This design was run with a modified .lib file in place of the original IHP SG13G2 PDK's. Gate delays, capacitances and power were changed (see the excerpt below), so these are not the results of the original IHP SG13G2. The PDK's .lef, .gds and wire RC files are unchanged.

<file path="src/rtl/wavelet_sched_if.sv">
// Bundle of the wavelet_sched handshakes: sample input, coefficient-table
// lookup, and the serialized filter-result output plus the busy flag.
// The sequencer attaches through the master modport, its environment through slave.
interface wavelet_sched_if #(
    parameter int BITS_PER_ELEM = 8,
    parameter int NUM_ELEM      = 7,
    parameter int NUM_FILTERS   = 4
);
    localparam int ACC_W = 2*BITS_PER_ELEM + $clog2(NUM_ELEM);
    localparam int FW    = (NUM_FILTERS > 1) ? $clog2(NUM_FILTERS) : 1;
    localparam int KW    = $clog2(NUM_ELEM);

    logic [BITS_PER_ELEM-1:0] sample_in;
    logic                     sample_valid;
    logic                     sample_ready;
    logic [FW-1:0]            coef_filt;
    logic [KW-1:0]            coef_idx;
    logic [BITS_PER_ELEM-1:0] coef_data;
    logic [ACC_W-1:0]         out_data;
    logic [FW-1:0]            out_filt;
    logic                     out_valid;
    logic                     out_ready;
    logic                     busy;

    modport master (
        input  sample_in, sample_valid, coef_data, out_ready,
        output sample_ready, coef_filt, coef_idx, out_data, out_filt, out_valid, busy
    );

    modport slave (
        output sample_in, sample_valid, coef_data, out_ready,
        input  sample_ready, coef_filt, coef_idx, out_data, out_filt, out_valid, busy
    );
endinterface

</file>
<file path="src/rtl/wavelet_sched.sv">
// Wavelet filter-bank sequencer: keeps a NUM_ELEM-tap sample window and runs
// one shared MAC over NUM_FILTERS coefficient sets per accepted sample,
// emitting each filter sum with its filter id under valid/ready.
// Optional build macro WAVELET_SCHED_DECIM_EN: decimate by 2 (sweep only on
// every second accepted sample).
module wavelet_sched #(
    parameter int BITS_PER_ELEM = 8,
    parameter int NUM_ELEM      = 7,
    parameter int NUM_FILTERS   = 4
) (
    input  logic           clk,
    input  logic           rst_n,
    wavelet_sched_if.master bus
);
    localparam int ACC_W = 2*BITS_PER_ELEM + $clog2(NUM_ELEM);
    localparam int FW    = (NUM_FILTERS > 1) ? $clog2(NUM_FILTERS) : 1;
    localparam int KW    = $clog2(NUM_ELEM);
    localparam int PW    = 2*BITS_PER_ELEM;

    typedef enum logic [1:0] {IDLE, MAC, OUT} state_t;

    state_t                   state;
    logic [BITS_PER_ELEM-1:0] win [NUM_ELEM];
    logic [ACC_W-1:0]         acc;
    logic [FW-1:0]            f;
    logic [FW-1:0]            cf;
    logic [KW-1:0]            k;
    logic                     ov;
    logic [PW-1:0]            prod;
    logic                     start;
`ifdef WAVELET_SCHED_DECIM_EN
    logic                     phase;
`endif

    // Full-width unsigned product of the addressed coefficient and tap.
    assign prod = {{BITS_PER_ELEM{1'b0}}, bus.coef_data} * {{BITS_PER_ELEM{1'b0}}, win[k]};

    // An accepted sample starts a sweep unless decimation skips this phase.
`ifdef WAVELET_SCHED_DECIM_EN
    assign start = phase;
`else
    assign start = 1'b1;
`endif

    // Sequencer FSM: window shift, MAC accumulation, and result hand-off.
    always_ff @(posedge clk or negedge rst_n) begin
        if (!rst_n) begin
            state <= IDLE;
            for (int i = 0; i < NUM_ELEM; i++) win[i] <= '0;
            acc   <= '0;
            f     <= '0;
            cf    <= '0;
            k     <= '0;
            ov    <= 1'b0;
`ifdef WAVELET_SCHED_DECIM_EN
            phase <= 1'b0;
`endif
        end else begin
            case (state)
                IDLE: begin
                    if (bus.sample_valid) begin
                        win[0] <= bus.sample_in;
                        for (int i = 1; i < NUM_ELEM; i++) win[i] <= win[i-1];
`ifdef WAVELET_SCHED_DECIM_EN
                        phase <= ~phase;
`endif
                        if (start) begin
                            f     <= '0;
                            cf    <= '0;
                            k     <= '0;
                            state <= MAC;
                        end
                    end
                end
                MAC: begin
                    if (k == '0) acc <= {{(ACC_W-PW){1'b0}}, prod};
                    else         acc <= acc + {{(ACC_W-PW){1'b0}}, prod};
                    if (k == KW'(NUM_ELEM-1)) begin
                        state <= OUT;
                        ov    <= 1'b1;
                    end else begin
                        k <= k + 1'b1;
                    end
                end
                OUT: begin
                    if (bus.out_ready) begin
                        ov <= 1'b0;
                        if (f == FW'(NUM_FILTERS-1)) begin
                            f     <= '0;
                            state <= IDLE;
                        end else begin
                            f     <= f + 1'b1;
                            cf    <= f + 1'b1;
                            k     <= '0;
                            state <= MAC;
                        end
                    end
                end
                default: state <= IDLE;
            endcase
        end
    end

    // The coefficient index tracks k directly; k only moves while a sweep runs.
    assign bus.coef_filt    = cf;
    assign bus.coef_idx     = k;
    assign bus.out_data     = acc;
    assign bus.out_filt     = f;
    assign bus.out_valid    = ov;
    assign bus.sample_ready = (state == IDLE);
    assign bus.busy         = (state != IDLE);

endmodule

</file>
<file path="src/flat_wrapper.sv">
// flat-port wrapper written by rule: the top's interface ports become plain ports
module wavelet_sched_flat 
#(
    parameter int BITS_PER_ELEM = 8,
    parameter int NUM_ELEM      = 7,
    parameter int NUM_FILTERS   = 4
)
  (clk, rst_n, bus_sample_in, bus_sample_valid, bus_coef_data, bus_out_ready, bus_sample_ready, bus_coef_filt, bus_coef_idx, bus_out_data, bus_out_filt, bus_out_valid, bus_busy);
  wavelet_sched_if #(.BITS_PER_ELEM(BITS_PER_ELEM), .NUM_ELEM(NUM_ELEM), .NUM_FILTERS(NUM_FILTERS)) bus_i ();
  input  logic clk;
  input  logic rst_n;
  input wire logic [$bits(bus_i.sample_in)-1:0] bus_sample_in;
  input wire logic [$bits(bus_i.sample_valid)-1:0] bus_sample_valid;
  input wire logic [$bits(bus_i.coef_data)-1:0] bus_coef_data;
  input wire logic [$bits(bus_i.out_ready)-1:0] bus_out_ready;
  output wire logic [$bits(bus_i.sample_ready)-1:0] bus_sample_ready;
  output wire logic [$bits(bus_i.coef_filt)-1:0] bus_coef_filt;
  output wire logic [$bits(bus_i.coef_idx)-1:0] bus_coef_idx;
  output wire logic [$bits(bus_i.out_data)-1:0] bus_out_data;
  output wire logic [$bits(bus_i.out_filt)-1:0] bus_out_filt;
  output wire logic [$bits(bus_i.out_valid)-1:0] bus_out_valid;
  output wire logic [$bits(bus_i.busy)-1:0] bus_busy;
  assign bus_i.sample_in = bus_sample_in;
  assign bus_i.sample_valid = bus_sample_valid;
  assign bus_i.coef_data = bus_coef_data;
  assign bus_i.out_ready = bus_out_ready;
  assign bus_sample_ready = bus_i.sample_ready;
  assign bus_coef_filt = bus_i.coef_filt;
  assign bus_coef_idx = bus_i.coef_idx;
  assign bus_out_data = bus_i.out_data;
  assign bus_out_filt = bus_i.out_filt;
  assign bus_out_valid = bus_i.out_valid;
  assign bus_busy = bus_i.busy;
  wavelet_sched #(.BITS_PER_ELEM(BITS_PER_ELEM), .NUM_ELEM(NUM_ELEM), .NUM_FILTERS(NUM_FILTERS)) u_core (.clk(clk), .rst_n(rst_n), .bus(bus_i));
endmodule
</file>
<file path="config.mk">
export PLATFORM = ihp-sg13g2
export DESIGN_NAME = wavelet_sched_flat
export DESIGN_NICKNAME = d
export VERILOG_FILES = /design/src/rtl/wavelet_sched_if.sv /design/src/rtl/wavelet_sched.sv /design/src/flat_wrapper.sv
export SDC_FILE = /design/constraint.sdc
export NUM_CORES = 1
export LEC_CHECK = 0
export BUFFER_PORTS_ARGS = -buffer_cell sg13g2_buf_1
export CORE_MARGIN = 20
export CORE_UTILIZATION = 25
export CTS_BUF_LIST = sg13g2_buf_8
export CTS_CLUSTER_DIAMETER = 50
export DETAILED_ROUTE_END_ITERATION = 8
export LIB_FILES = /design/modified/sg13g2_stdcell_typ_1p20V_25C.lib
export PLACE_DENSITY = 0.46
export RECOVER_POWER = 50
export SYNTH_ARGS = -nofsm -noshare
export SYNTH_HDL_FRONTEND = slang
export SYNTH_SLANG_ARGS = --single-unit
</file>
<file path="constraint.sdc">
create_clock -name clk -period 12.43 [get_ports clk]
set_clock_uncertainty 0.05 [all_clocks]
set_input_delay 0.6215 -clock clk [delete_from_list [all_inputs] [get_ports clk]]
set_output_delay 0.6215 -clock clk [all_outputs]
set_load 0.01 [all_outputs]
</file>
<file path="ihp-sg13g2_excerpts/config.mk">
# Excerpt of ihp-sg13g2/config.mk
# A value set with ?= is a default, which the design's own settings replace.
export DONT_USE_CELLS += \
sg13g2_lgcp_1 \
sg13g2_sighold \
sg13g2_slgcp_1 \
sg13g2_dfrbp_2
export IO_PLACER_V ?= Metal2
export IO_PLACER_H ?= Metal3
export MIN_ROUTING_LAYER    ?= Metal2
export MAX_ROUTING_LAYER    ?= Metal5
</file>
<file path="ihp-sg13g2_excerpts/tech.lef">
# Excerpt of ihp-sg13g2/lef/sg13g2_tech.lef
LAYER Metal2
  TYPE ROUTING ;
  DIRECTION VERTICAL ;
  PITCH 0.48 ;
  WIDTH 0.20 ;
END Metal2
LAYER Metal3
  TYPE ROUTING ;
  DIRECTION HORIZONTAL ;
  PITCH 0.42 ;
  WIDTH 0.20 ;
END Metal3
LAYER Metal4
  TYPE ROUTING ;
  DIRECTION VERTICAL ;
  PITCH 0.48 ;
  WIDTH 0.20 ;
END Metal4
LAYER Metal5
  TYPE ROUTING ;
  DIRECTION HORIZONTAL ;
  PITCH 0.42 ;
  WIDTH 0.20 ;
END Metal5
# Excerpt of ihp-sg13g2/lef/sg13g2_stdcell.lef
SITE CoreSite
  CLASS CORE ;
  SIZE 0.48 BY 3.78 ;
END CoreSite
</file>
<file path="ihp-sg13g2_excerpts/setRC.tcl">
# Excerpt of ihp-sg13g2/setRC.tcl
# Resistance in kohm and capacitance in pF, per um of wire. Final timing uses extracted values instead.
set_layer_rc -layer Metal2 -resistance 2.53519E-03 -capacitance 1.69121E-04
set_layer_rc -layer Metal3 -resistance 1.54329E-03 -capacitance 1.82832E-04
set_layer_rc -layer Metal4 -resistance 6.31424E-04 -capacitance 1.66454E-04
set_layer_rc -layer Metal5 -resistance 6.84051E-04 -capacitance 8.57431E-05
set_wire_rc -signal -resistance 2.07259E-03 -capacitance 1.73072E-04
set_wire_rc -clock -resistance 2.48603E-03 -capacitance 1.44812E-04
</file>
<file path="ihp-sg13g2_excerpts/modified/cells.lib">
/* modified .lib: these are not the original PDK's values */
/* An excerpt, not the whole library; the values are the modified ones that the flow read. Cells:
   for some kinds of gate, the type with the most total area after synthesis (run 1). It also covers
   part of the worst setup path after synthesis (run 1). Some of that path's arcs have their delay
   table, with only the index points near the path's slews and loads. Of an arc's conditions, only
   those that set its delay on the path are kept. Further tables are examples, with their first few
   index points only. Everything else is left out. */
/* /design/modified/sg13g2_stdcell_typ_1p20V_25C.lib (modified) */
library (sg13g2_stdcell_typ_1p20V_25C) {
  delay_model : table_lookup;
  capacitive_load_unit (1,pf);
  leakage_power_unit : "1pW";
  time_unit : "1ns";
  voltage_unit : "1V";
  input_threshold_pct_fall : 50;
  input_threshold_pct_rise : 50;
  nom_voltage : 1.2;
  output_threshold_pct_fall : 50;
  output_threshold_pct_rise : 50;
  slew_lower_threshold_pct_fall : 20;
  slew_lower_threshold_pct_rise : 20;
  slew_upper_threshold_pct_fall : 80;
  slew_upper_threshold_pct_rise : 80;
  power_lut_template (POWER_7x7ds1) {
    variable_1 : input_transition_time;
    variable_2 : total_output_net_capacitance;
  }
  lu_table_template (TIMING_DELAY_7x7ds1) {
    variable_1 : input_net_transition;
    variable_2 : total_output_net_capacitance;
  }
  power_lut_template (passive_POWER_7x1ds1) {
    variable_1 : input_transition_time;
  }
  cell (sg13g2_a21oi_1) {
    area : 9.072;
    cell_leakage_power : 83.5682;
    pin (Y) {
      direction : "output";
      function : "!((A1*A2)+B1)";
    }
    pin (A1) {
      direction : "input";
      capacitance : 0.00250155;
    }
    pin (A2) {
      direction : "input";
      capacitance : 0.00253108;
    }
    pin (B1) {
      direction : "input";
      capacitance : 0.00238898;
    }
  }
  cell (sg13g2_a221oi_1) {
    area : 14.5152;
    pin (Y) {
      direction : "output";
      function : "!((A1*A2)+(B1*B2)+C1)";
      timing () {
        related_pin : "C1";
        timing_sense : negative_unate;
        timing_type : combinational;
        when : "(A1 * !A2 * !B1 * !B2)";
        cell_fall (TIMING_DELAY_7x7ds1) {
          index_1 ("0.0966, 0.174");
          index_2 ("0.001, 0.0234, 0.039");
          values ( \
            "0.0497354, 0.121952, 0.159035", \
            "0.0632121, 0.156691, 0.200101" \
          );
        }
      }
    }
    pin (A1) {
      direction : "input";
      capacitance : 0.00246224;
    }
    pin (A2) {
      direction : "input";
      capacitance : 0.00249205;
    }
    pin (B1) {
      direction : "input";
      capacitance : 0.00242736;
    }
    pin (B2) {
      direction : "input";
      capacitance : 0.00250709;
    }
    pin (C1) {
      direction : "input";
      capacitance : 0.0023704;
    }
  }
  cell (sg13g2_and2_1) {
    area : 9.072;
    cell_leakage_power : 93.5748;
    pin (X) {
      direction : "output";
      function : "(A*B)";
    }
    pin (A) {
      direction : "input";
      capacitance : 0.00300022;
    }
    pin (B) {
      direction : "input";
      capacitance : 0.00299262;
    }
  }
  cell (sg13g2_and2_2) {
    area : 10.8864;
    pin (X) {
      direction : "output";
      function : "(A*B)";
      timing () {
        related_pin : "B";
        timing_sense : positive_unate;
        timing_type : combinational;
        cell_fall (TIMING_DELAY_7x7ds1) {
          index_1 ("0.0966, 0.174");
          index_2 ("0.001, 0.0468, 0.078");
          values ( \
            "0.108439, 0.170704, 0.204498", \
            "0.135118, 0.199313, 0.233226" \
          );
        }
      }
    }
    pin (A) {
      direction : "input";
      capacitance : 0.0029956;
    }
    pin (B) {
      direction : "input";
      capacitance : 0.0030128;
    }
  }
  cell (sg13g2_buf_1) {
    area : 7.2576;
    cell_leakage_power : 81.6346;
    pin (X) {
      direction : "output";
      function : "A";
    }
    pin (A) {
      direction : "input";
      capacitance : 0.00251236;
    }
  }
  cell (sg13g2_buf_8) {
    area : 23.5872;
    pin (X) {
      direction : "output";
      function : "A";
      timing () {
        related_pin : "A";
        timing_sense : positive_unate;
        timing_type : combinational;
        cell_rise (TIMING_DELAY_7x7ds1) {
          index_1 ("0.0186, 0.0966");
          index_2 ("0.001, 0.1872, 0.312");
          values ( \
            "0.0474898, 0.109404, 0.146691", \
            "0.0796267, 0.142541, 0.179701" \
          );
        }
      }
    }
    pin (A) {
      direction : "input";
      capacitance : 0.00950802;
    }
  }
  cell (sg13g2_dfrbpq_1) {
    area : 48.9888;
    cell_leakage_power : 418.623;
    pin (Q) {
      direction : "output";
      function : "IQ";
      timing () {
        related_pin : "CLK";
        timing_sense : non_unate;
        timing_type : rising_edge;
        cell_rise (TIMING_DELAY_7x7ds1) {
          index_1 ("0.0186, 0.0966, 0.174");
          index_2 ("0.001, 0.0234");
          values ( \
            "0.134428, 0.190538", \
            "0.166739, 0.223344", \
            "0.188815, 0.245315" \
          );
        }
      }
    }
    pin (CLK) {
      direction : "input";
      capacitance : 0.00329592;
      internal_power () {
        rise_power (passive_POWER_7x1ds1) {
          index_1 ("0.0186, 0.0966, 0.174");
          values ( \
            "0.00972118, 0.00938124, 0.00940447" \
          );
        }
      }
    }
    pin (D) {
      direction : "input";
      capacitance : 0.00168935;
    }
    pin (RESET_B) {
      direction : "input";
      capacitance : 0.00605313;
    }
    ff (IQ,IQN) {
      clear : "RESET_B'";
      clocked_on : "CLK";
      next_state : "D";
    }
  }
  cell (sg13g2_inv_1) {
    area : 5.4432;
    cell_leakage_power : 54.1828;
    pin (Y) {
      direction : "output";
      function : "!(A)";
      timing () {
        related_pin : "A";
        timing_sense : negative_unate;
        timing_type : combinational;
        cell_rise (TIMING_DELAY_7x7ds1) {
          index_1 ("0.0186, 0.0966, 0.174");
          index_2 ("0.001, 0.0234, 0.039");
          values ( \
            "0.0329035, 0.135835, 0.205019", \
            "0.0637334, 0.203806, 0.275747", \
            "0.0791349, 0.257648, 0.337979" \
          );
        }
      }
    }
    pin (A) {
      direction : "input";
      capacitance : 0.00249468;
    }
  }
  cell (sg13g2_mux2_1) {
    area : 18.144;
    cell_leakage_power : 152.73;
    pin (X) {
      direction : "output";
      function : "(!S*A0)+(S*A1)";
      internal_power () {
        related_pin : "S";
        rise_power (POWER_7x7ds1) {
          index_1 ("0.0186, 0.0966, 0.174");
          index_2 ("0.001, 0.0234");
          values ( \
            "0.0084414, 0.00879535", \
            "0.00835645, 0.00869246", \
            "0.00832743, 0.0085976" \
          );
        }
      }
    }
    pin (A0) {
      direction : "input";
      capacitance : 0.00325324;
    }
    pin (A1) {
      direction : "input";
      capacitance : 0.00337499;
    }
    pin (S) {
      direction : "input";
      capacitance : 0.00590886;
    }
  }
  cell (sg13g2_mux4_1) {
    area : 38.1024;
    pin (X) {
      direction : "output";
      function : "(A0*(!S0*!S1))+(A1*(S0*!S1))+(A2*(!S0*S1))+(A3*(S0*S1))";
      timing () {
        related_pin : "A1";
        timing_sense : positive_unate;
        timing_type : combinational;
        cell_fall (TIMING_DELAY_7x7ds1) {
          index_1 ("0.0186, 0.0966, 0.174");
          index_2 ("0.001, 0.0234");
          values ( \
            "0.148841, 0.222016", \
            "0.176949, 0.250186", \
            "0.199357, 0.273131" \
          );
        }
      }
    }
    pin (A0) {
      direction : "input";
      capacitance : 0.00325541;
    }
    pin (A1) {
      direction : "input";
      capacitance : 0.0032289;
    }
    pin (A2) {
      direction : "input";
      capacitance : 0.00325383;
    }
    pin (A3) {
      direction : "input";
      capacitance : 0.00332609;
    }
    pin (S0) {
      direction : "input";
      capacitance : 0.00965107;
    }
    pin (S1) {
      direction : "input";
      capacitance : 0.00587112;
    }
  }
  cell (sg13g2_nand2_1) {
    area : 7.2576;
    cell_leakage_power : 35.7481;
    pin (Y) {
      direction : "output";
      function : "!(A*B)";
    }
    pin (A) {
      direction : "input";
      capacitance : 0.00285707;
    }
    pin (B) {
      direction : "input";
      capacitance : 0.00294834;
    }
  }
  cell (sg13g2_nand2b_1) {
    area : 9.072;
    pin (Y) {
      direction : "output";
      function : "!(!A_N*B)";
      timing () {
        related_pin : "A_N";
        timing_sense : positive_unate;
        timing_type : combinational;
        cell_fall (TIMING_DELAY_7x7ds1) {
          index_1 ("0.0186, 0.0966");
          index_2 ("0.001, 0.0234");
          values ( \
            "0.0751804, 0.190423", \
            "0.11383, 0.229784" \
          );
        }
      }
    }
    pin (A_N) {
      direction : "input";
      capacitance : 0.00221976;
    }
    pin (B) {
      direction : "input";
      capacitance : 0.00299512;
    }
  }
  cell (sg13g2_nor2_1) {
    area : 7.2576;
    cell_leakage_power : 36.4863;
    pin (Y) {
      direction : "output";
      function : "!(A+B)";
    }
    pin (A) {
      direction : "input";
      capacitance : 0.00258458;
    }
    pin (B) {
      direction : "input";
      capacitance : 0.0024812;
    }
  }
  cell (sg13g2_nor4_2) {
    area : 21.7728;
    pin (Y) {
      direction : "output";
      function : "!(A+B+C+D)";
      timing () {
        related_pin : "A";
        timing_sense : negative_unate;
        timing_type : combinational;
        cell_rise (TIMING_DELAY_7x7ds1) {
          index_1 ("0.0186, 0.0966, 0.174");
          index_2 ("0.001, 0.0468");
          values ( \
            "0.147901, 0.513532", \
            "0.181758, 0.54812", \
            "0.203908, 0.5741" \
          );
        }
      }
    }
    pin (A) {
      direction : "input";
      capacitance : 0.00489505;
    }
    pin (B) {
      direction : "input";
      capacitance : 0.00485959;
    }
    pin (C) {
      direction : "input";
      capacitance : 0.00482125;
    }
    pin (D) {
      direction : "input";
      capacitance : 0.00470387;
    }
  }
  cell (sg13g2_o21ai_1) {
    area : 9.072;
    cell_leakage_power : 56.988;
    pin (Y) {
      direction : "output";
      function : "!((A1+A2)*B1)";
      timing () {
        related_pin : "A2";
        timing_sense : negative_unate;
        timing_type : combinational;
        cell_rise (TIMING_DELAY_7x7ds1) {
          index_1 ("0.0186, 0.0966");
          index_2 ("0.001, 0.0234");
          values ( \
            "0.0555596, 0.205546", \
            "0.0835025, 0.239392" \
          );
        }
      }
    }
    pin (A1) {
      direction : "input";
      capacitance : 0.00380985;
    }
    pin (A2) {
      direction : "input";
      capacitance : 0.00377488;
    }
    pin (B1) {
      direction : "input";
      capacitance : 0.00362688;
    }
  }
  cell (sg13g2_or2_1) {
    area : 9.072;
    cell_leakage_power : 87.3202;
    pin (X) {
      direction : "output";
      function : "(A+B)";
    }
    pin (A) {
      direction : "input";
      capacitance : 0.00244406;
    }
    pin (B) {
      direction : "input";
      capacitance : 0.00227415;
    }
  }
  cell (sg13g2_or3_2) {
    area : 14.5152;
    pin (X) {
      direction : "output";
      function : "(A+B+C)";
      timing () {
        related_pin : "A";
        timing_sense : positive_unate;
        timing_type : combinational;
        cell_rise (TIMING_DELAY_7x7ds1) {
          index_1 ("0.174, 0.3294, 0.6408");
          index_2 ("0.001, 0.0468");
          values ( \
            "0.23339, 0.352562", \
            "0.305704, 0.432084", \
            "0.411291, 0.550682" \
          );
        }
      }
    }
    pin (A) {
      direction : "input";
      capacitance : 0.00255983;
    }
    pin (B) {
      direction : "input";
      capacitance : 0.00249632;
    }
    pin (C) {
      direction : "input";
      capacitance : 0.00237274;
    }
  }
  cell (sg13g2_xnor2_1) {
    area : 14.5152;
    cell_leakage_power : 112.965;
    pin (Y) {
      direction : "output";
      function : "!(A^B)";
      internal_power () {
        related_pin : "B";
        rise_power (POWER_7x7ds1) {
          index_1 ("0.0186, 0.0966");
          index_2 ("0.001, 0.0234, 0.039");
          values ( \
            "0.0058069, 0.00578277, 0.00565102", \
            "0.00556075, 0.00567584, 0.00564787" \
          );
        }
      }
    }
    pin (A) {
      direction : "input";
      capacitance : 0.00584666;
    }
    pin (B) {
      direction : "input";
      capacitance : 0.00529184;
    }
  }
  cell (sg13g2_xor2_1) {
    area : 14.5152;
    pin (X) {
      direction : "output";
      function : "(A^B)";
      timing () {
        related_pin : "A";
        timing_sense : positive_unate;
        timing_type : combinational;
        when : "!B";
        cell_rise (TIMING_DELAY_7x7ds1) {
          index_1 ("0.0186, 0.0966");
          index_2 ("0.0234, 0.039");
          values ( \
            "0.17685, 0.254638", \
            "0.207973, 0.285953" \
          );
        }
      }
    }
    pin (A) {
      direction : "input";
      capacitance : 0.00597508;
    }
    pin (B) {
      direction : "input";
      capacitance : 0.00534103;
    }
  }
}
</file>
# results with the modified .lib
After elaboration in Yosys (flattened, before gate mapping):

Index checks and enable logic that the tools add are counted.

* register bits after elaboration: 85
* input port bits: 20

* bitwise logic cells: 1
* $add $sub $neg: 3
* multiply operators: 1
* magnitude comparators: 1
* equality and inequality tests: 9
* reductions and logical operators: 12
* multiplexer cells: 24

Operators by type and width (count)
* $bmux 8 s3: 1
* $add 19x16->19: 1
* $mux 19: 1
* $mul 8x8->16: 1
* $mux 2: 8
* $mux 8: 2
* $mux 3: 4
* $pmux 3 s3: 1
* $reduce_and 3->1: 3
* $ne 2x2->1 const B: 4
* $pmux 2 s2: 2
* $pmux 2 s3: 1
* $reduce_bool 2->1: 3
* $reduce_and 5->1: 1
* $eq 2x2->1 const B: 2
* $ge 4x4->1 const B: 1
* $not 3->4: 1
* $reduce_and 4->1: 1
* $add 3x1->3 const B: 1
* $eq 3x3->1 const B: 1
* $logic_not 3->1: 1
* $mux 1: 3
* $reduce_bool 3->1: 1
* $add 2x1->2 const B: 1
* 5 further kinds: 5

Depth between registers and ports, before layout:

Gate-level depths: netlist (run 1).

* depth in word-level cells: 7
* depth in mapped cells: 32
* depth with buffers taken out: 22

Worst setup path before layout (run 1):

OpenSTA, ideal clock, no wires.

* kind: register -> register
* start point: register u_core.k[0], in the netlist u_core.bus.coef_idx[0]
* end point: register u_core.acc[15], in the netlist u_core.bus.out_data[15]
* arrival: 4178 ps
* buffers on the path: 4
* setup slack: 8096 ps
* stages on the path, launching flop included: 27
* setup time: 106 ps
* cells stage by stage: dfrbpq_1 -> buf_8 -> buf_16 -> mux2_1 -> mux4_1 -> buf_4 -> nand2_1 -> xor2_1 -> mux2_1 -> nor3_2 -> or3_2 -> a22oi_1 -> buf_4 -> or4_1 -> nand3_1 -> nand3b_1 -> nand4_1 -> a221oi_1 -> o21ai_1 -> a221oi_1 -> a221oi_1 -> nor4_2 -> nand2_1 -> and2_2 -> o21ai_1 -> mux4_1 -> nand2b_1

* word-level cells in the longest chain between the ends: 7
* elaborated cells on any way between the ends: 8
* classes of those cells: add/sub (1); mul (1); mux (4); bitwise (1); reduce/logical (1)

RTL lines
* start: declaration: line wavelet_sched.sv:27 `logic [KW-1:0] k;`
* start signal: assignment: line wavelet_sched.sv:82 `k <= k + 1'b1;`
* $not 3->4 (implied by the code): line wavelet_sched.sv:36 `assign prod = {{BITS_PER_ELEM{1'b0}}, bus.coef_data} * {{BITS_PER_ELEM{1'b0}}, win[k]};`
* $bmux 8 s3: line wavelet_sched.sv:36
* $mux 8 (implied by the code) (2 in a row): line wavelet_sched.sv:36
* $mul 8x8->16: line wavelet_sched.sv:36
* $add 19x16->19: line wavelet_sched.sv:77 `else acc <= acc + {{(ACC_W-PW){1'b0}}, prod};`
* $mux 19 (*): line wavelet_sched.sv:76 `if (k == '0) acc <= {{(ACC_W-PW){1'b0}}, prod};`
* end signal: assignment: line wavelet_sched.sv:76
* end signal: assignment: line wavelet_sched.sv:77
* end: declaration: line wavelet_sched.sv:24 `logic [ACC_W-1:0] acc;`

Every way passes the cells marked *; elsewhere a longest branch is shown, timed or not. The select of a mux whose other input is x is not followed.
A chain may end at the register's enable or synchronous reset.

Final worst setup path (run 1):

Ends and elaborated chain as after synthesis.

Cells and area after synthesis (run 1), for the excerpt's cell types:

Instances and area
* dfrbpq_1: count 85, area of all instances 4164.0 um^2
* mux2_1: count 102, area of all instances 1850.7 um^2
* xnor2_1: count 69, area of all instances 1001.5 um^2
* nand2_1: count 121, area of all instances 878.2 um^2
* o21ai_1: count 83, area of all instances 753.0 um^2
* nor2_1: count 72, area of all instances 522.5 um^2
* a21oi_1: count 52, area of all instances 471.7 um^2
* buf_1: count 55, area of all instances 399.2 um^2
* mux4_1: count 9, area of all instances 342.9 um^2
* xor2_1: count 23, area of all instances 333.8 um^2
* and2_1: count 32, area of all instances 290.3 um^2
* a221oi_1: count 19, area of all instances 275.8 um^2
* inv_1: count 39, area of all instances 212.3 um^2
* nand2b_1: count 17, area of all instances 154.2 um^2
* or2_1: count 14, area of all instances 127.0 um^2
* buf_8: count 3, area of all instances 70.8 um^2
* nor4_2: count 1, area of all instances 21.8 um^2
* or3_2: count 1, area of all instances 14.5 um^2
* and2_2: count 1, area of all instances 10.9 um^2
* types not in the excerpt (20): count 176, area of all instances 1956.6 um^2
* total: count 974, area of all instances 13851.8 um^2

Cell delays on the worst setup path before layout (run 1):

OpenSTA, ideal clock, no wires.

* kind: register -> register
* clock arrival at the launching flip-flop: 0.0000 ns

Arcs
* dfrbpq_1: pins CLK to Q, edges rise to rise, input slew 0.0000 ns, load capacitance 0.0197 pF, cell delay 0.1734 ns
* buf_8: pins A to X, edges rise to rise, input slew 0.0764 ns, load capacitance 0.0408 pF, cell delay 0.0847 ns
* buf_16: pins A to X, edges rise to rise, input slew 0.0306 ns, load capacitance 0.0599 pF, cell delay 0.0624 ns
* mux2_1: pins S to X, edges rise to fall, input slew 0.0249 ns, load capacitance 0.0032 pF, cell delay 0.1359 ns
* mux4_1: pins A1 to X, edges fall to fall, input slew 0.0332 ns, load capacitance 0.0039 pF, cell delay 0.1637 ns
* buf_4: pins A to X, edges fall to fall, input slew 0.0381 ns, load capacitance 0.0307 pF, cell delay 0.0786 ns
* nand2_1: pins B to Y, edges fall to rise, input slew 0.0327 ns, load capacitance 0.0060 pF, cell delay 0.0555 ns
* xor2_1: pins A to X, edges rise to rise, input slew 0.0485 ns, load capacitance 0.0292 pF, cell delay 0.2175 ns
* mux2_1: pins S to X, edges rise to fall, input slew 0.2287 ns, load capacitance 0.0112 pF, cell delay 0.2153 ns
* nor3_2: pins B to Y, edges fall to rise, input slew 0.0543 ns, load capacitance 0.0201 pF, cell delay 0.2156 ns
* or3_2: pins A to X, edges rise to rise, input slew 0.2163 ns, load capacitance 0.0109 pF, cell delay 0.2792 ns
* a22oi_1: pins A1 to Y, edges rise to fall, input slew 0.0687 ns, load capacitance 0.0039 pF, cell delay 0.0774 ns
* (+3 left out)
* nand3b_1: pins A_N to Y, edges rise to rise, input slew 0.0944 ns, load capacitance 0.0087 pF, cell delay 0.1319 ns
* nand4_1: pins B to Y, edges rise to fall, input slew 0.0835 ns, load capacitance 0.0078 pF, cell delay 0.1776 ns
* a221oi_1: pins B1 to Y, edges fall to rise, input slew 0.1514 ns, load capacitance 0.0091 pF, cell delay 0.2088 ns
* o21ai_1: pins A2 to Y, edges rise to fall, input slew 0.1806 ns, load capacitance 0.0047 pF, cell delay 0.0917 ns
* a221oi_1: pins B1 to Y, edges fall to rise, input slew 0.0575 ns, load capacitance 0.0071 pF, cell delay 0.1622 ns
* a221oi_1: pins C1 to Y, edges rise to fall, input slew 0.1570 ns, load capacitance 0.0050 pF, cell delay 0.0759 ns
* nor4_2: pins A to Y, edges fall to rise, input slew 0.0875 ns, load capacitance 0.0228 pF, cell delay 0.3526 ns
* nand2_1: pins A to Y, edges rise to fall, input slew 0.3333 ns, load capacitance 0.0058 pF, cell delay 0.1454 ns
* and2_2: pins B to X, edges fall to fall, input slew 0.1143 ns, load capacitance 0.0153 pF, cell delay 0.1341 ns
* o21ai_1: pins A2 to Y, edges fall to rise, input slew 0.0391 ns, load capacitance 0.0115 pF, cell delay 0.1340 ns
* mux4_1: pins S0 to X, edges rise to fall, input slew 0.1421 ns, load capacitance 0.0022 pF, cell delay 0.2333 ns
* nand2b_1: pins A_N to Y, edges fall to fall, input slew 0.0342 ns, load capacitance 0.0017 pF, cell delay 0.0865 ns

* arrival: 4.1782 ns
* data required time: 12.2739 ns
* setup slack: 8.0957 ns

# results with the modified .lib
==> results of run 1 <==
## area by class of cell
class,count,area share [%]
Clock buffer,17,2.75
Clock inverter,11,0.411
Inverter,40,1.53
Multi-Input combinational cell,781,60.6
Sequential cell,85,28.6
Timing Repair Buffer,124,6.17
## cells by family (layout without fill, tap and decap cells)
kind of cell | Yosys count | in the layout
buffers and inverters | 108 | 192
xor gates and xnor gates | 92 | 92
AOI/OAI and AO/OA | 207 | 207
muxes | 111 | 111
and+or+nand+nor | 371 | 371
DFF | 85 | 85
## path summary, 6_finish.rpt
path	endpoint	slack, ns	cells past startpoint
worst min register to register	u_core.bus.coef_filt[0]$_DFFE_PN0P_	0.21	2
max in group asynchronous	u_core.win[12]$_DFFE_PN0P_	10.88	5
worst max-delay path	u_core.bus.out_data[15]$_DFFE_PN0P_	7.12	24
worst min-delay path	u_core.bus.coef_filt[0]$_DFFE_PN0P_	0.21	2
min in group asynchronous	u_core.win[46]$_DFFE_PN0P_	0.60	1
worst max register to register	u_core.bus.out_data[15]$_DFFE_PN0P_	7.12	24
## metrics by stage
stage / worst slack (ns) / instances / util [%] / area (µm²) / hold slack [ns]
global route: 6.57 / 1058 / 26.9 / 14600 / 0.230
global placement: 7.29 / 1030 / 26.0 / 14100 / 0.207
finish: 7.12 / 1058 / 26.9 / 14600 / 0.213
floorplan: 8.10 / 974 / - / 13900 / 0.211
CTS: 7.13 / 1058 / 26.9 / 14600 / 0.215
detailed placement: 7.15 / 1030 / 26.0 / 14100 / 0.207
## registers in the layout (all words and copies together), names as in the netlist
| signal | flops |
|---|---|
| u_core.win | 56 |
| u_core.bus.out_data | 19 |
| u_core.bus.coef_idx | 3 |
| u_core.bus.out_valid | 1 |
| u_core.bus.out_filt | 2 |
| u_core.bus.coef_filt | 2 |
| u_core.state | 2 |
## worst max-delay path, cell delays in order (launching register included)
cell and delay (ns):
dfrbpq_1 0.20, buf_1 0.17, buf_1 0.22, mux2_1 0.19
mux4_1 0.26, nand2_1 0.09, xor2_1 0.26, mux2_1 0.23
nor3_2 0.29, or3_2 0.33, a22oi_1 0.13, or4_1 0.35
nand3_1 0.15, nand3b_1 0.16, nand4_1 0.22, a221oi_1 0.25
o21ai_1 0.10, a221oi_1 0.20, a221oi_1 0.08, nor4_2 0.43
nand2_1 0.18, and2_2 0.15, o21ai_1 0.16, mux4_1 0.25
nand2b_1 0.09
## routing by layer
metal   wire (µm)  global-route usage, %  vias up
Metal1          -                      -     3621
Metal2      14800                   11.5     3077
Metal3      12600                   8.06       62
Metal4        248                      0        0
Metal5          0                      0        -
## cell usage in the layout, fill, tap and decap left out, types with 3 or more instances in the layout
cell	n
buf_1	124
nand2_1	121
mux2_1	102
dfrbpq_1	85
o21ai_1	83
nor2_1	72
xnor2_1	69
a21oi_1	52
inv_1	50
and2_1	32
a22oi_1	30
nand3_1	27
nor3_1	23
xor2_1	23
a21o_1	23
a221oi_1	19
nand2b_1	17
buf_8	17
nor2b_1	14
or2_1	14
nand4_1	14
mux4_1	9
or3_1	6
nand3b_1	6
nor4_1	5
and4_1	5
and3_1	4
or4_1	3
==> key figures, run 1 <==
Status
  – Status: complete, but fails checks
  – Violated checks: max-fanout violations

Critical path
  – Critical path peak fanout: 8
  – Type of the worst setup path: register to register
  – Crit end category: register
  – Setup crit start: u_core.bus.coef_idx[0]$_DFFE_PN0P_
  – RR Startpoint: u_core.bus.coef_idx[0]$_DFFE_PN0P_
  – Critical Path RT: 12.48 ns
  – Crit path DAT: 5.36 ns
  – CP startpoint kind: register

STA
  – Max-slew headroom: 79.4%
  – Final TNS setup: 0 ns
  – Fmax: 188 MHz
  – Final Setup Violations: 0
  – Worst slew pin tran: 0.517 ns
  – Slew Viols, Final: 0
  – Tcrit/Tclk final: 42.8%
  – Fin. Hold Viols: 0
  – Minimum clock period: 5.31 ns
  – Max-fanout violation count: 1
  – RSZ-0062 raised after global routing: false

Drt
  – Vias per inst: 6.39
  – WL/cell: 26.1 µm
  – Initial DRC Count: 260
  – Routed Antenna Nets: 0
  – Drt pass-1 iters: 4
  – Total Routed Length: 27.7 mm
  – DRC viols: 0
  – Vias: 6760

Clock tree
  – Clock sink count: 85
  – TritonCTS clock tree: built
  – Total CTS buffers: 17
  – Worst-path clk slew: 0.03 ns
  – CTS root buffer: buf_8
  – CTS hold repair buffers: 0
  – Post-CTS Setup Repair Bufs: 0
  – Clk buf depth: 2
  – H-tree Lvls: 4
  – Clk Latency, worst-skew pair: 0.20 ns
  – CTS resizes: 0

Yosys
  – Synth Cell Area: 13900 µm²
  – Synth Net Count: 994
  – Mapped Cells: 974
  – Ys flop type: dfrbpq_1
  – Simple-Gate Fraction of Synth Area: 23.0%
  – Yosys cell types: 39
  – Seq cells post-synth: 85
  – Most frequent cells after synthesis: 121 x nand2_1, 102 x mux2_1, 85 x dfrbpq_1
  – Compound-Gate Fraction of Synth Area: 15.3%
  – Synth top area cells: dfrbpq_1 30%, mux2_1 13%, xnor2_1 7.2%
  – Yosys top cell area share: 30.1%
  – Count leader, synth: nand2_1
  – Largest family of logic cells by synthesized area: simple AND/OR/NAND/NOR gates
  – Yosys warning count: 1
  – Mapped Avg Cell Area: 14.2 µm²
  – Proportion of synthesized area in mux cells: 15.8%
  – Xor/xnor share of the synthesized area: 9.64%
  – Seq/Total Area, Yosys: 30.1%
  – Largest area contributor in the netlist: dfrbpq_1

Min path
  – Worst hold path type: register to register
  – Worst hold start: u_core.bus.coef_filt[0]$_DFFE_PN0P_

Place
  – Post-DP HPWL: 22.5 mm
  – Port bufs: 48
  – Placer Congestion: 0.490

Job
  – Max-cap viol count: 0

Die
  – Tap cells: 0
  – Std-Cell Rows: 61
  – Core ar.: 54200 µm²
  – IO Count: 49
  – DIE AREA: 75800 µm²
  – Die width: 275 µm
  – Initial Util: 25.5%
  – Die Ht: 275 µm

Global route
  – Vias in the first global route: 6929
  – Largest net degree at the start of global routing: 17
  – Aggregate global-route resource usage: 4.81%
  – First-pass GRT wire length: 43.9 mm
  – Total grt overflow: 0
  – Initial antenna violation count: 0

Cells and area
  – Filler cells: 3762
  – Share of layout cells above drive strength 1: 2.46%
  – Sequential Area: 4160 µm²
  – Area growth syn-to-layout: 5.28%
  – Footprint of the multi-input gates: 8840 µm²
  – N_diodes: 0
  – Nets@finish: 1069
Power of run 1 is not shown: default switching activity piles up to over one toggle a cycle in this logic, so the estimate is an artifact.
==> run 2: changes to the inputs <==
Settings changed: PLACE_DENSITY 0.46 to 0.47.
Clock period 12.43 ns to 4.3 ns, I/O delays scaled along.
# results with the modified .lib
==> run 2 against run 1 <==
The flow still finishes with violations (max-fanout violations). Worst hold slack worse by 0.088 ns. Utilization is 2.4 points higher. Non-clock buffer count is 122 higher. Die area stayed put. Critical path type unchanged.
==> key figures, run 2 (same netlist as run 1, synthesis figures left out) <==
Status
  – Status: complete, but fails checks
  – Violated checks: max-fanout violations

Die
  – IO Count: 49 (unchanged)
  – Core ar.: 54200 µm² (unchanged)
  – Initial Util: 25.5% (unchanged)
  – Std-Cell Rows: 61 (unchanged)
  – DIE AREA: 75800 µm² (unchanged)
  – Die Ht: 275 µm (unchanged)
  – Tap cells: 0 (unchanged)
  – Die width: 275 µm (unchanged)

Critical path
  – Crit end category: register
  – Critical path peak fanout: 8 (unchanged)
  – Crit path DAT: 4.17 ns (-1.19 ns)
  – CP startpoint kind: register
  – Top delay family on crit path: compound AO/OA/AOI/OAI gates
  – Type of the worst setup path: register to register
  – Slowest CP cell: mux4_1
  – Crit path largest cell delay: 0.24 ns (-0.19 ns)
  – Critical Path RT: 4.35 ns (-8.13 ns)
  – Worst path bufs/invs: 7 (+5)

Cells and area
  – Leading cell type in the layout, fill and taps excluded: buf_1
  – N_diodes: 0 (unchanged)
  – Nets@finish: 1191 (+11%)
  – Fin area: 15900 µm² (+8.8%)
  – Largest register FFs: 56 (unchanged)
  – Core Util, Final: 29.3% (+2.4 points)
  – Area growth syn-to-layout: 14.5%
  – Most frequent cells in the layout: 204 x buf_1, 106 x nand2_1, 101 x mux2_1
  – Largest Register: u_core.win
  – Share of layout cells above drive strength 1: 9.32% (+6.9 points)

Clock tree
  – Worst-path clk slew: 0.03 ns (about the same)
  – CTS root buffer: buf_8
  – Clk buf depth: 2 (unchanged)
  – Clock sink count: 85 (unchanged)
  – Clk Latency, worst-skew pair: 0.21 ns (about the same)
  – TritonCTS clock tree: built
  – H-tree Lvls: 4 (unchanged)
  – Total CTS buffers: 17 (unchanged)

Drt
  – DRC viols: 0 (unchanged)
  – Total Routed Length: 28.8 mm (+4.3%)
  – Routed Antenna Nets: 0 (unchanged)
  – WL/cell: 24.4 µm (-6.5%)
  – Vias per inst: 6.13 (-4.1%)
  – Vias: 7233 (+7.0%)
  – Drt pass-1 iters: 4 (unchanged)
  – Initial DRC Count: 359 (+38%)

STA
  – RSZ-0062 raised after global routing: true
  – Worst slew pin tran: 0.654 ns (+0.137 ns)
  – Final Setup Violations: 0 (unchanged)
  – Slew Viols, Final: 0 (unchanged)
  – Max-slew headroom: 73.9% (-5.4 points)
  – Max-fanout violation count: 1 (unchanged)
  – Minimum clock period: 4.12 ns (-1.19 ns)
  – Fin. Hold Viols: 0 (unchanged)
  – Fmax: 243 MHz (+29%)
  – Tcrit/Tclk final: 95.9% (+53 points)

Global route
  – Total grt overflow: 0 (unchanged)
  – Initial antenna violation count: 0 (unchanged)
  – Vias in the first global route: 7093 (+2.4%)
  – Aggregate global-route resource usage: 4.85% (+0.042 points)
  – Largest net degree at the start of global routing: 17 (unchanged)
  – First-pass GRT wire length: 44.8 mm (+1.9%)

Place
  – Port bufs: 48 (unchanged)
  – Placement-stage cell area: 14600 µm² (+3.2%)
  – Post-DP HPWL: 22.8 mm (+1.4%)
  – Placer Congestion: 0.486 (-0.86%)

Min path
  – Worst hold path type: input port to register

Job
  – Max-cap viol count: 0 (unchanged)
run 2: timing repair:
item / CTS / global route
gates cloned: 0 / 0
pin swaps: 12 / 60
setup endpoints to repair: 4 / 7
setup buffers: 9 / 58
hold buffers: 0 / 0
gates resized for setup: 3 / 67
run 2: worst paths after layout:
path                                                      from                                   to  slack, ns  depth (start not counted)
min                                           bus_sample_in[0]           u_core.win[48]$_DFFE_PN0P_       0.12                          2
max reg2reg                 u_core.bus.coef_idx[0]$_DFFE_PN0P_  u_core.bus.out_data[15]$_DFFE_PN0P_       0.18                         29
max                         u_core.bus.coef_idx[0]$_DFFE_PN0P_  u_core.bus.out_data[15]$_DFFE_PN0P_       0.18                         29
min in group asynchronous                                rst_n           u_core.win[31]$_DFFE_PN0P_       0.23                          1
min reg2reg                u_core.bus.coef_filt[0]$_DFFE_PN0P_  u_core.bus.coef_filt[0]$_DFFE_PN0P_       0.21                          2
max in group asynchronous                                rst_n  u_core.bus.out_data[12]$_DFFE_PN0P_       3.17                          5
run 2: final cells by class:
type	instances	area (µm²)
Multi-Input combinational cell	781	9030
Timing Repair Buffer	246	1980
Inverter	40	223
Sequential cell	85	4170
Clock inverter	11	59.9
Fill cell	3720	38400
Clock buffer	17	401
run 2: per-stage QoR:
stage / instances / TNS, ns / worst slack (ns) / hold slack (ns)
after floorplan: 974 / -0.0169 / -0.0169 / 0.211
after global placement: 1085 / 0 / 0.0333 / 0.203
after detailed placement: 1085 / -0.0606 / -0.0574 / 0.205
after CTS: 1122 / 0 / 0.000501 / 0.0849
after global routing: 1180 / -0.401 / -0.111 / 0.0858
final: 1180 / 0 / 0.178 / 0.125
run 2: worst reg2reg max path, delay by kind of cell (launching register included):
kind | cells | stage delay [ns]
AND/OR/NAND/NOR | 9 | 1.17
buffers and inverters | 7 | 0.66
AO/OA/AOI/OAI | 10 | 1.39
multiplexers | 3 | 0.58
flip-flops | 1 | 0.17
run 2: metal layers:
metal   GRT usage [%]  wire length [µm]  part of all wire [%]
Metal5              0                 0                     0
Metal4              0               421                   1.5
Metal3           7.89             12700                    44
Metal2           11.9             15700                    54
Power of run 2 is left out for the same reason.
==> run 3: changes to the inputs <==
Settings changed: PLACE_DENSITY 0.47 to 0.46.
Clock period 4.3 ns to 3.9 ns, I/O delays scaled along.
# results with the modified .lib
==> run 3 against run 2 <==
The flow finishes with violations (max-fanout violations, negative setup slack). Routed wire length rose by 5.5%. Maximum frequency fell by 1.0%. Critical path type unchanged. Worst hold slack got worse by 0.022 ns. Register-to-register slack got worse by 0.44 ns. Via count rose by 6.1%. Utilization rose by 2.2 points. Non-clock buffer count rose by 166. Setup slack got worse by 0.44 ns. Cell count rose by 14%.
==> key figures, run 3 (same netlist as run 1, synthesis figures left out) <==
Status
  – Status: complete, but fails checks
  – Violated checks: max-fanout violations, negative setup slack

STA
  – Final Setup Violations: 6 (+6)
  – Minimum clock period: 4.16 ns (+0.0420 ns)
  – Worst slew pin tran: 0.486 ns (-0.167 ns)
  – Fin. Hold Viols: 0 (unchanged)
  – Max-slew headroom: 80.6% (+6.7 points)
  – Slew Viols, Final: 0 (unchanged)
  – RSZ-0062 raised after global routing: true
  – Fmax: 240 MHz (-1.0%)
  – Slack of the critical path: -0.264 ns (-0.442 ns)
  – Tcrit/Tclk final: 107% (+11 points)
  – Max-fanout violation count: 1 (unchanged)

Die
  – Initial Util: 25.5% (unchanged)
  – Die width: 275 µm (unchanged)
  – IO Count: 49 (unchanged)
  – Core ar.: 54200 µm² (unchanged)
  – DIE AREA: 75800 µm² (unchanged)
  – Std-Cell Rows: 61 (unchanged)
  – Tap cells: 0 (unchanged)
  – Die Ht: 275 µm (unchanged)

Cells and area
  – Footprint of the multi-input gates: 8920 µm² (-1.3%)
  – Most frequent cells in the layout: 357 x buf_1, 119 x nand2_1, 102 x mux2_1
  – N_diodes: 0 (unchanged)
  – Filler cells: 3738 (+0.48%)
  – Leading cell type in the layout, fill and taps excluded: buf_1
  – Largest register FFs: 56 (unchanged)
  – Share of layout cells above drive strength 1: 7.04% (-2.3 points)
  – Area growth syn-to-layout: 23.2%
  – Fin area: 17100 µm² (+7.6%)
  – Nets@finish: 1357 (+14%)
  – Largest Register: u_core.win
  – Sequential Area: 4170 µm² (unchanged)
  – Non-filler cells, final: 1350 (+14%)

Critical path
  – Crit end category: register
  – Critical Path RT: 3.95 ns (-0.40 ns)
  – Critical Path Sink: u_core.bus.out_data[15]$_DFFE_PN0P_
  – Critical path peak fanout: 8 (unchanged)
  – Type of the worst setup path: register to register
  – CP startpoint kind: register
  – Crit path DAT: 4.21 ns (+0.04 ns)
  – R2R setup slack: -0.26 ns (-0.44 ns)
  – Crit path largest cell delay: 0.30 ns (+0.06 ns)
  – RR Startpoint: u_core.bus.coef_idx[0]$_DFFE_PN0P_
  – Setup crit start: u_core.bus.coef_idx[0]$_DFFE_PN0P_
  – Worst R2R End: u_core.bus.out_data[15]$_DFFE_PN0P_
  – Cells on worst reg2reg path: 29 (unchanged)
  – Slowest CP cell: or3_2

Drt
  – WL/cell: 22.5 µm (-7.8%)
  – Vias: 7674 (+6.1%)
  – Routed wl Metal4: 513 µm (+22%)
  – Routed Antenna Nets: 0 (unchanged)
  – DRC viols: 0 (unchanged)
  – Vias per inst: 5.68 (-7.3%)
  – Metal3 WL: 13.5 mm (+6.1%)
  – Routed Metal2 length: 16.4 mm (+4.6%)
  – Drt pass-1 iters: 4 (unchanged)
  – Initial DRC Count: 338 (-5.8%)
  – Total Routed Length: 30.4 mm (+5.5%)

Global route
  – Total grt overflow: 0 (unchanged)
  – Largest net degree at the start of global routing: 17 (unchanged)
  – First-pass GRT wire length: 48.8 mm (+9.0%)
  – Initial antenna violation count: 0 (unchanged)
  – Vias in the first global route: 7970 (+12%)
  – Aggregate global-route resource usage: 5.30% (+0.45 points)

Place
  – Placer Congestion: 0.485 (-0.12%)
  – Placed insts: 1294 (+19%)
  – Placement-stage cell area: 16300 µm² (+12%)
  – Place WS: -0.273 ns (-0.216 ns)
  – Post-DP HPWL: 24.8 mm (+8.9%)
  – Port bufs: 48 (unchanged)

Job
  – Max-cap viol count: 0 (unchanged)

Clock tree
  – CTS root buffer: buf_8
  – TritonCTS clock tree: built
  – Total CTS buffers: 17 (unchanged)
  – Worst-path clk slew: 0.03 ns (about the same)
  – Clock sink count: 85 (unchanged)
  – H-tree Lvls: 4 (unchanged)
  – CTS hold repair buffers: 0 (unchanged)
  – Clk Latency, worst-skew pair: 0.21 ns (about the same)
  – Clk buf depth: 2 (unchanged)

Min path
  – Worst hold path type: input port to register
==> run 3: cell count changes in the layout (fill, tap and decap cells not counted), sizes merged <==
cell	before	now
buf	263	429
inv	51	55
==> run 3: routing by layer <==
metal / vias to the layer above / share of wire, % / global-route usage, %
Metal1: 4210 / - / -
Metal2: 3373 / 54 / 12.9
Metal3: 91 / 44 / 8.69
Metal4: 0 / 1.7 / 0
Metal5: - / 0 / 0
==> run 3: final cells by class <==
| class | count | area share [%] |
|---|---|---|
| multi-input cells | 781 | 52.2 |
| flip-flops and latches | 85 | 24.4 |
| repair buffers | 412 | 19.2 |
| clock buffers | 17 | 2.35 |
| inverters | 40 | 1.31 |
| clock inverters | 15 | 0.478 |
==> run 3: repair_timing <==
item | CTS | global route
pin swaps | 22 | 27
setup buffers | 20 | 6
setup endpoints to repair | 6 | 9
gates resized for setup | 16 | 7
==> run 3: worst min-delay path by stage <==
stage	from	to	slack (ns)	cells past startpoint
after floorplan	u_core.win[1]$_DFFE_PN0P_	u_core.win[1]$_DFFE_PN0P_	0.21	1
after global placement	u_core.bus.coef_filt[0]$_DFFE_PN0P_	u_core.bus.coef_filt[0]$_DFFE_PN0P_	0.20	2
after detailed placement	u_core.bus.coef_filt[0]$_DFFE_PN0P_	u_core.bus.coef_filt[0]$_DFFE_PN0P_	0.21	2
after CTS	bus_sample_in[1]	u_core.win[49]$_DFFE_PN0P_	0.07	2
after global routing	bus_sample_in[1]	u_core.win[49]$_DFFE_PN0P_	0.03	2
final	bus_sample_in[1]	u_core.win[49]$_DFFE_PN0P_	0.10	2
==> run 3: worst max-delay path: cells and delay by family, from the launching register on <==
family / cells / cell delay, ns
AOI/OAI and AO/OA: 10 / 1.20
xor gates and xnor gates: 1 / 0.11
buffers and inverters: 7 / 0.66
DFF: 1 / 0.18
muxes: 3 / 0.57
and+or+nand+nor: 8 / 1.25
==> run 3: per-stage QoR <==
stage               hold slack [ns]  TNS (ns)  util [%]
floorplan                     0.211     -1.35         -
global placement              0.204    -0.802      30.0
detailed placement            0.208     -1.07      30.0
CTS                          0.0722    -0.814      31.3
global route                 0.0350     -3.46      31.5
finish                        0.102     -1.03      31.5
Power of run 3 is left out for the same reason.
